$ cat config.mk
export PLATFORM = asap7
export DESIGN_NAME = crc_engine_seq
export DESIGN_NICKNAME = d
export VERILOG_FILES = /design/src/rtl/crc_pkg.sv /design/src/rtl/crc_lfsr_unroll.sv /design/src/rtl/crc_engine_seq.sv
export SDC_FILE = /design/constraint.sdc
export NUM_CORES = 1
export LEC_CHECK = 0
export BUFFER_PORTS_ARGS = -buffer_cell BUFx2_ASAP7_75t_R
export CAP_MARGIN = 40
export CELL_PAD_IN_SITES_DETAIL_PLACEMENT = 0
export CELL_PAD_IN_SITES_GLOBAL_PLACEMENT = 1
export CORE_MARGIN = 1
export CORE_UTILIZATION = 50
export CORNER = TC
export CTS_CLUSTER_SIZE = 10
export DETAILED_ROUTE_END_ITERATION = 10
export PLACE_DENSITY = 0.9
export SLEW_MARGIN = 20
export SYNTH_ARGS = -nofsm -noshare
export SYNTH_HDL_FRONTEND = slang
export SYNTH_SLANG_ARGS = --single-unit
$ cat constraint.sdc
# times in ps, capacitances in fF
create_clock -name clk -period 360 [get_ports clk]
set_input_delay 72 -clock clk [delete_from_list [all_inputs] [get_ports clk]]
set_output_delay 72 -clock clk [all_outputs]
set_load 1 [all_outputs]
$ cat src/rtl/crc_pkg.sv
// Shared types and the single-bit CRC step used by the sequential CRC engine.
// The step works on a fixed maximum width so one function serves every CRC_WIDTH.
package crc_pkg;

    typedef enum logic [1:0] {
        S_IDLE   = 2'd0,
        S_RUN    = 2'd1,
        S_FINISH = 2'd2
    } crc_state_t;

    typedef enum logic {
        CRC_GEN = 1'b0,
        CRC_CHK = 1'b1
    } crc_mode_e;

    localparam int CRC_MAX_W = 64;

    // One MSB-first LFSR step; bits at and above 'width' are cleared in the result.
    function automatic logic [CRC_MAX_W-1:0] crc_bit_step(
        input logic [CRC_MAX_W-1:0] crc,
        input logic                 d,
        input logic [CRC_MAX_W-1:0] poly,
        input int                   width
    );
        logic                 fb;
        logic [CRC_MAX_W-1:0] mask;
        fb   = d ^ (|(crc & (64'd1 << (width - 1))));
        mask = (width >= CRC_MAX_W) ? '1 : ((64'd1 << width) - 64'd1);
        return ((crc << 1) ^ (fb ? poly : '0)) & mask;
    endfunction

endpackage

$ cat src/rtl/crc_lfsr_unroll.sv
// Combinational CRC update: applies the first n_valid of BITS_PER_CYCLE data bits
// (data_bits MSB first) to crc_in in a single cycle.
module crc_lfsr_unroll
    import crc_pkg::*;
#(
    parameter int                   CRC_WIDTH      = 4,
    parameter logic [CRC_WIDTH:0]   POLY           = 5'b10011,
    parameter int                   BITS_PER_CYCLE = 1
) (
    input  logic [CRC_WIDTH-1:0]                    crc_in,
    input  logic [BITS_PER_CYCLE-1:0]               data_bits,
    input  logic [$clog2(BITS_PER_CYCLE+1)-1:0]     n_valid,
    output logic [CRC_WIDTH-1:0]                    crc_next
);

    localparam logic [CRC_MAX_W-1:0] POLY_EXT = CRC_MAX_W'(POLY[CRC_WIDTH-1:0]);

    if (CRC_WIDTH < 1 || CRC_WIDTH > CRC_MAX_W) begin : g_cw_bad
        $error("crc_lfsr_unroll: CRC_WIDTH out of range");
    end

    logic [CRC_WIDTH-1:0] acc;

    // NOTE: blocking assignments here are deliberate: each step must see the
    // previous step's result within the same evaluation to chain the bits.
    always_comb begin
        acc = crc_in;
        for (int i = 0; i < BITS_PER_CYCLE; i++) begin
            if (i < int'(n_valid)) begin
                acc = CRC_WIDTH'(crc_bit_step(CRC_MAX_W'(acc),
                                              data_bits[BITS_PER_CYCLE-1-i],
                                              POLY_EXT, CRC_WIDTH));
            end
        end
        crc_next = acc;
    end

endmodule

$ cat src/rtl/crc_engine_seq.sv
// Sequential CRC generate/check engine with valid/ready start, abort and
// BITS_PER_CYCLE unrolling; result is registered and held until the next job.
module crc_engine_seq
    import crc_pkg::*;
#(
    parameter int                   DATA_WIDTH     = 12,
    parameter int                   CRC_WIDTH      = 4,
    parameter logic [CRC_WIDTH:0]   POLY           = 5'b10011,
    parameter logic [CRC_WIDTH-1:0] SEED           = '0,
    parameter logic [CRC_WIDTH-1:0] XOR_OUT        = '0,
    parameter int                   BITS_PER_CYCLE = 1,
    parameter bit                   REFLECT_IN     = 1'b0
) (
    input  logic                  clk,
    input  logic                  rst_n,
    input  logic                  start_valid,
    output logic                  start_ready,
    input  logic                  mode,
    input  logic [DATA_WIDTH-1:0] data_in,
    input  logic [CRC_WIDTH-1:0]  crc_in,
    input  logic                  abort,
    output logic                  busy,
    output logic [CRC_WIDTH-1:0]  crc_out,
    output logic                  crc_match,
    output logic                  done
);

    localparam int N_CYC = (DATA_WIDTH + BITS_PER_CYCLE - 1) / BITS_PER_CYCLE;
    localparam int REM   = DATA_WIDTH % BITS_PER_CYCLE;
    localparam int CNT_W = $clog2(DATA_WIDTH + 1) + 1;
    localparam int NV_W  = $clog2(BITS_PER_CYCLE + 1);

    if (BITS_PER_CYCLE < 1 || BITS_PER_CYCLE > DATA_WIDTH) begin : g_bpc_bad
        $error("crc_engine_seq: BITS_PER_CYCLE must be 1..DATA_WIDTH");
    end

    crc_state_t            state_q, state_d;
    crc_mode_e             mode_q, mode_d;
    logic [CRC_WIDTH-1:0]  crc_q, crc_d;
    logic [CRC_WIDTH-1:0]  crc_in_q, crc_in_d;
    logic [CRC_WIDTH-1:0]  crc_out_q, crc_out_d;
    logic [DATA_WIDTH-1:0] shift_q, shift_d;
    logic [CNT_W-1:0]      cnt_q, cnt_d;
    logic                  match_q, match_d;
    logic                  done_q, done_d;

    logic [DATA_WIDTH-1:0] data_rev;
    logic [NV_W-1:0]       n_steps;
    logic [CRC_WIDTH-1:0]  crc_step;
    logic [CRC_WIDTH-1:0]  crc_final;

    always_comb begin
        for (int i = 0; i < DATA_WIDTH; i++) data_rev[i] = data_in[DATA_WIDTH-1-i];
    end

    // Only the final cycle can be partial, since full chunks are consumed first.
    assign n_steps   = ((cnt_q == CNT_W'(1)) && (REM != 0)) ? NV_W'(REM) : NV_W'(BITS_PER_CYCLE);
    assign crc_final = crc_q ^ XOR_OUT;

    crc_lfsr_unroll #(
        .CRC_WIDTH      (CRC_WIDTH),
        .POLY           (POLY),
        .BITS_PER_CYCLE (BITS_PER_CYCLE)
    ) u_lfsr (
        .crc_in    (crc_q),
        .data_bits (shift_q[DATA_WIDTH-1 -: BITS_PER_CYCLE]),
        .n_valid   (n_steps),
        .crc_next  (crc_step)
    );

    // NOTE: every variable gets its hold value first, so no branch can leave one
    // unassigned and infer a latch.
    always_comb begin
        state_d   = state_q;
        mode_d    = mode_q;
        crc_d     = crc_q;
        crc_in_d  = crc_in_q;
        crc_out_d = crc_out_q;
        shift_d   = shift_q;
        cnt_d     = cnt_q;
        match_d   = match_q;
        done_d    = 1'b0;

        unique case (state_q)
            S_IDLE: begin
                if (start_valid) begin
                    shift_d  = REFLECT_IN ? data_rev : data_in;
                    mode_d   = crc_mode_e'(mode);
                    crc_in_d = crc_in;
                    crc_d    = SEED;
                    cnt_d    = CNT_W'(N_CYC);
                    state_d  = S_RUN;
                end
            end
            S_RUN: begin
                if (abort) begin
                    state_d = S_IDLE;
                end else begin
                    crc_d   = crc_step;
                    shift_d = shift_q << n_steps;
                    cnt_d   = cnt_q - CNT_W'(1);
                    if (cnt_q == CNT_W'(1)) state_d = S_FINISH;
                end
            end
            S_FINISH: begin
                state_d = S_IDLE;
                if (!abort) begin
                    crc_out_d = crc_final;
                    match_d   = (mode_q == CRC_CHK) && (crc_final == crc_in_q);
                    done_d    = 1'b1;
                end
            end
            default: state_d = S_IDLE;
        endcase
    end

    // NOTE: non-blocking assignments for all flops so every register samples
    // pre-edge values regardless of statement order.
    always_ff @(posedge clk or negedge rst_n) begin
        if (!rst_n) begin
            state_q   <= S_IDLE;
            mode_q    <= CRC_GEN;
            crc_q     <= SEED;
            crc_in_q  <= '0;
            crc_out_q <= '0;
            shift_q   <= '0;
            cnt_q     <= '0;
            match_q   <= 1'b0;
            done_q    <= 1'b0;
        end else begin
            state_q   <= state_d;
            mode_q    <= mode_d;
            crc_q     <= crc_d;
            crc_in_q  <= crc_in_d;
            crc_out_q <= crc_out_d;
            shift_q   <= shift_d;
            cnt_q     <= cnt_d;
            match_q   <= match_d;
            done_q    <= done_d;
        end
    end

    assign start_ready = (state_q == S_IDLE);
    assign busy        = (state_q != S_IDLE);
    assign crc_out     = crc_out_q;
    assign crc_match   = match_q;
    assign done        = done_q;

`ifdef CRC_DEBUG
    always_ff @(posedge clk) begin
        if (done_q) $display("crc_engine_seq: done crc_out=%h match=%b", crc_out_q, match_q);
    end
`endif

endmodule
==> out/qor.yml, run 1 <==
setup_path:
  crit_required_ps: 288
  r2r_cells: 3
  arrival_ps: 236
  cp_max_fo: 15
  reg2reg_to: "crc_out[2]"
  cp-start-kind: "register"
  ff2ff_setup_slack_ps: 89
  critical_path_class: "register to output pin"
  r2r-start: "state_q[1]"
  cp-end-kind: "output pin"
die:
  core_area_um2: 49.66
  die_h_um: 9.108
  floorplan.die.width_um: 9.108
  rows: 26
  initial_utilization_pct: 50.88
  ioPinCount: 29
  design.die.area_um2: 82.96
synth:
  netlist_instances: 164
  ys_ff_latch: 34
  yosys.area.top_type: "DFFASRHQNx1"
  synth.distinct_cells: 27
  yosysTopAreaCellShare_pct: 51.01
  ys_seq_area_share_pct: 51.01
  syn_avg_cell_area_um2: 0.1541
  yosysWarningCount: 1
  synthesis.area_um2: 25.27
  synth.area.top_cells: "DFFASRHQNx1, OA211x2, AOI21x1"
sta:
  setup_violations: 0
  fin_crit_ps: 308.3
  fin_setup_tns_ps: 0
  worst_pin_slew_ps: 150.1
  skew_ps: 4.766
  min_period_over_period_pct: 85.63
  fmax_ghz: 3.244
  grt_setup_unrepaired: "no"
  slew_headroom_pct: 53.08
  hold_violations: 0
  maxSlewViolCount: 0
global_routing:
  grt_max_degree: 35
  grt_pass1_vias: 1519
  grt_use_total_pct: 6.414
  overflow: 0
  grt_pass1_wl_um: 650
power_and_ir_drop:
  p_int_mw: 0.2412
  power_density_mw_per_mm2: 12330
  p_seq_share_pct: 48.2
  pwr-share-comb_pct: 35.8
  irDropWorstVdd_uv: 2118
  p_switching_mw: 0.1301
  swShare_pct: 35.04
  p_clk_share_pct: 16.0
  power.leakage_nw: 18.17
run_status:
  status: "finished, final reports clean"
detailed_routing:
  drc: 0
  avgRoutedWirePerCell_um: 1.422
  drt_iter0_markers: 20
  via_per_inst: 5.874
  routed_wl_um: 394
  first_pass_iters: 2
  m3WireLength_um: 195
  route.m4.wl_um: 33
  vias: 1627
  drt-m2-wl_um: 149
  ant_nets: 0
cts:
  cts_max_level: 2
  cts_buffers: 5
  postCtsSetupRepairBufs: 0
  clk_latency_ps: 52
  postCtsHoldBufs: 0
  tritoncts: "done"
  cts_sinks: 34
  cts_max_path_buffers: 2
  clk_pin_slew_ps: 37
  postCtsResizedCells: 0
  cts_root_buffer: "BUFx2"
placement:
  routabilityCongestion: 0.4998
  port_buffers: 28
  dpl.hpwl_um: 290.9
  dp_cells: 269
worst_hold_path:
  worstHoldPathType: "input port to register"
  worst_hold_path.num_cells: 2
  holdPathEnd: "crc_in_q[0]"
  worstHoldStart: "crc_in[0]"
cells_and_area:
  drive_gt1_share_pct: 33.33
  area_delta_synth_final_pct: 19.22
  nNetsFinal: 245
  fillers: 266
  layout.cells.non_filler: 277
  diodes: 0
run:
  max-cap-violations: 0
-- power by group through the flow --
stage / Clock (mW) / Sequential [mW] / Combinational, mW
floorplan: 0 / 0.177 / 0.119
global placement: 0 / 0.182 / 0.132
detailed placement: 0 / 0.183 / 0.133
CTS: 0.0611 / 0.179 / 0.134
global route: 0.0642 / 0.181 / 0.140
finish: 0.0595 / 0.179 / 0.133
-- critical path, cell delays in order (launching register included) --
cell	delay, ps
DFFASRHQNx1	80
BUFx3	40
NAND2x1	23
INVx1	16
BUFx2	23
-- flip-flops by register name (all words and copies together), names as in the netlist --
name / count
cnt_q: 5
crc_final: 4
crc_in_q: 4
crc_match: 1
crc_out: 4
done: 1
mode_q: 1
shift_q: 12
state_q: 2
-- routing by layer --
metal	vias up	global-route usage, %	part of all wire [%]
M7	-	0	0
M6	0	0	0
M5	0	2.685	4.1
M4	23	2.210	8.4
M3	80	12.42	49
M2	895	14.20	38
M1	629	-	-
-- metrics by stage --
stage / worst slack, ps / total power, mW / hold WS [ps] / area, um^2 / util, %
final: 51.73 / 0.3713 / 31.91 / 30.12 / 60.66
after global routing: 40.53 / 0.3852 / 28.11 / 30.12 / 60.66
after CTS: 49.95 / 0.3737 / 31.39 / 30.12 / 60.66
after detailed placement: 94.22 / 0.3158 / 56.97 / 29.51 / 59.42
after global placement: 98.15 / 0.3140 / 56.62 / 29.51 / 59.42
after floorplan: 127.7 / 0.2963 / 50.84 / 26.71 / -
-- cell usage in the layout, fill, tap and decap left out, drive strengths merged --
master | synthesis | routed
AND2 | 4 | 4
AND3 | 4 | 4
AO21 | 7 | 7
AO221 | 1 | 1
AO32 | 1 | 1
AOI21 | 12 | 12
BUF | 10 | 35
DFFASRHQN | 34 | 34
INV | 24 | 27
NAND2 | 7 | 7
NOR2 | 9 | 9
OA21 | 6 | 6
OA211 | 13 | 13
OA22 | 1 | 1
OAI21 | 3 | 3
OAI22 | 3 | 3
OR2 | 2 | 2
OR3 | 12 | 12
OR5 | 1 | 1
TIEHI | 1 | 34
XNOR2 | 5 | 5
XOR2 | 4 | 4
-- area by class of cell --
| type | count | area [um^2] | share of cell area (%) |
|---|---|---|---|
| tap | 52 | 1.516 | 5.034 |
| timing repair buffer | 30 | 2.216 | 7.357 |
| clock buffer | 5 | 0.3645 | 1.210 |
| clock inverter | 3 | 0.2479 | 0.8228 |
| sequential | 34 | 12.89 | 42.79 |
| multi-input combinational | 95 | 10.34 | 34.32 |
| tie | 34 | 1.487 | 4.937 |
| inverter | 24 | 1.064 | 3.533 |
-- kinds of logic (layout without fill, tap and decap cells) --
group                  count (synthesis)  count (layout)  synth area share (%)
AO/OA/AOI/OAI                         47              47                 21.12
XOR/XNOR                               9               9                 5.713
buffers and inverters                 34              62                 7.905
flip-flops                            34              34                 51.01
other                                  1              34                0.1731
AND/OR/NAND/NOR                       39              39                 14.08
-- how the worst max path moves through the flow --
| stage | startpoint | cells past startpoint | end |
|---|---|---|---|
| 6_report | state_q[0] | 4 | start_ready |
| 5_1_grt | state_q[0] | 4 | start_ready |
| 4_1_cts | state_q[0] | 4 | start_ready |
| 3_5_place_dp | state_q[1] | 3 | crc_out[2] |
| 3_3_place_gp | state_q[1] | 3 | crc_match |
| 2_1_floorplan | state_q[0] | 6 | shift_q[6] |
-- cell usage after synthesis --
cell type / n
OR3x1: 12
OA211x2: 13
OR5x1: 1
BUFx3: 4
OAI21x1: 3
OR2x2: 2
AOI21x1: 12
AO21x1: 7
TIEHIx1: 1
AO221x1: 1
OA22x2: 1
BUFx2: 4
XNOR2x2: 5
XOR2x2: 4
INVx1: 23
NAND2x1: 7
AND2x2: 3
AND2x4: 1
INVx2: 1
AND3x1: 4
NOR2x2: 1
OAI22x1: 3
AO32x1: 1
BUFx6f: 2
DFFASRHQNx1: 34
OA21x2: 6
NOR2x1: 8
(Power assumes the default switching activity.)
==> run 2, diff against run 1 <==
--- a/config.mk
+++ b/config.mk
@@ -15,6 +15,7 @@
 export CTS_CLUSTER_SIZE = 10
 export DETAILED_ROUTE_END_ITERATION = 10
 export PLACE_DENSITY = 0.9
+export RECOVER_POWER = 50
 export SLEW_MARGIN = 20
 export SYNTH_ARGS = -nofsm -noshare
 export SYNTH_HDL_FRONTEND = slang
==> out/qor.yml, run 2 (synthesis results as in run 1) <==
run_status:
  status: "finished, final reports clean"
die:
  rows: 26  # unchanged
  design.die.area_um2: 82.96  # unchanged
  core_area_um2: 49.66  # unchanged
  floorplan.die.width_um: 9.108  # unchanged
  initial_utilization_pct: 50.88  # unchanged
  die_h_um: 9.108  # unchanged
  ioPinCount: 29  # unchanged
cells_and_area:
  seq_area_um2: 12.89  # unchanged
  reg.largest.list: "shift_q x12, cnt_q x5"
  largest_reg_flops: 12  # unchanged
  fillers: 268  # +0.75%
  drive_gt1_share_pct: 33.33  # unchanged
  area_delta_synth_final_pct: 18.93
  multiInputGateArea_um2: 10.28  # -0.56%
  diodes: 0  # unchanged
  stdcell_area_um2: 30.05  # -0.24%
  layout_common_cells: "BUFx2, DFFASRHQNx1, TIEHIx1, INVx1, OA211x2"
  nNetsFinal: 245  # unchanged
  top_register: "shift_q"
detailed_routing:
  m3WireLength_um: 196  # +0.51%
  drc: 0  # unchanged
  via_per_inst: 5.794  # -1.4%
  ant_nets: 0  # unchanged
  vias: 1605  # -1.4%
  avgRoutedWirePerCell_um: 1.426  # +0.25%
  route.m4.wl_um: 31  # -6.1%
  drt-m2-wl_um: 150  # +0.67%
  drt_iter0_markers: 20  # unchanged
  first_pass_iters: 3  # +1
  routed_wl_um: 395  # +0.25%
cts:
  postCtsSetupRepairBufs: 0  # unchanged
  postCtsHoldBufs: 0  # unchanged
  cts_max_path_buffers: 2  # unchanged
  clk_latency_ps: 53  # about the same
  cts_root_buffer: "BUFx2"
  clk_pin_slew_ps: 37  # about the same
  cts_max_level: 2  # unchanged
  cts_sinks: 34  # unchanged
  tritoncts: "done"
  postCtsResizedCells: 0  # unchanged
  cts_buffers: 5  # unchanged
setup_path:
  critical_path_class: "register to output pin"
  cp-end-kind: "output pin"
  cp-start-kind: "register"
  cp_max_fo: 15  # unchanged
  arrival_ps: 243  # +7 ps
  crit_required_ps: 288  # about the same
placement:
  port_buffers: 28  # unchanged
  routabilityCongestion: 0.4998  # unchanged
  dpl.hpwl_um: 290.9  # unchanged
  postPlaceCellArea_um2: 29.51  # unchanged
sta:
  maxSlewViolCount: 0  # unchanged
  hold_violations: 0  # unchanged
  fin_setup_tns_ps: 0  # unchanged
  grt_setup_unrepaired: "no"
  slew_headroom_pct: 53.16  # +0.082 points
  fin_crit_ps: 315.3  # +7.060 ps
  skew_ps: 4.902  # +0.1362 ps
  min_period_over_period_pct: 87.59  # +2.0 points
  worst_pin_slew_ps: 149.9  # -0.2612 ps
  fmax_ghz: 3.171  # -2.2%
  setup_violations: 0  # unchanged
global_routing:
  grt-busiest-layer: "M2"
  grt_pass1_vias: 1519  # unchanged
  grt_use_m2_pct: 14.20  # unchanged
  grt_max_degree: 35  # unchanged
  grt_util_m3_pct: 12.42  # unchanged
  grtUsagem4_pct: 2.210  # unchanged
  overflow: 0  # unchanged
  grt_use_total_pct: 6.414  # unchanged
  grt_pass1_wl_um: 650  # unchanged
power_and_ir_drop:
  irDropWorstVdd_uv: 2118  # about the same
  power.leakage_nw: 18.05  # -0.67%
  power_density_mw_per_mm2: 12340  # +0.12%
  totalPowerFinal_mw: 0.3708  # -0.12%
worst_hold_path:
  worstHoldPathType: "input port to register"
run:
  max-cap-violations: 0  # unchanged
## run 2: through the flow
stage	instances	util, %	setup WS (ps)	hold slack, ps
final	277	60.51	44.67	31.43
after global routing	277	60.51	33.51	28.11
after CTS	277	60.66	49.95	31.39
after detailed placement	269	59.42	94.22	56.97
after global placement	269	59.42	98.15	56.62
after floorplan	197	-	127.7	50.84
## run 2: worst max-delay path: stages, from the launching register on
cell and delay [ps]:
DFFASRHQNx1 77, BUFx2 46, NAND2x1 27, INVx1 16, BUFx2 22
## run 2: where the power goes
part	internal (mW)	total (mW)	switching, mW
registers	0.146	0.179	0.0325
clock network	0.0183	0.0599	0.0417
logic	0.0760	0.132	0.0561
## run 2: routing by layer
metal,vias up,share of wire [%]
M5,0,4.1
M7,-,0
M3,72,50
M1,629,-
M4,24,7.8
M6,0,0
M2,880,38
## run 2: worst paths after layout
path	slack, ps	end	start	cells after the start
worst max-delay path	45	start_ready	state_q[0]	4
worst max register to register	90	crc_out[2]	state_q[1]	3
worst min register to register	55	shift_q[1]	shift_q[1]	1
min in group asynchronous	38	shift_q[7]	rst_n	1
worst min-delay path	31	crc_in_q[0]	crc_in[0]	2
max in group asynchronous	286	cnt_q[0]	rst_n	1
## run 2: layout make-up
type                    count  share of cell area (%)
well taps                  52                   5.046
tie cells                  34                   4.949
repair buffers             30                   7.327
clock buffers               5                   1.213
clock inverters             3                  0.8248
inverters                  24                   3.542
flip-flops and latches     34                   42.89
multi-input cells          95                   34.21
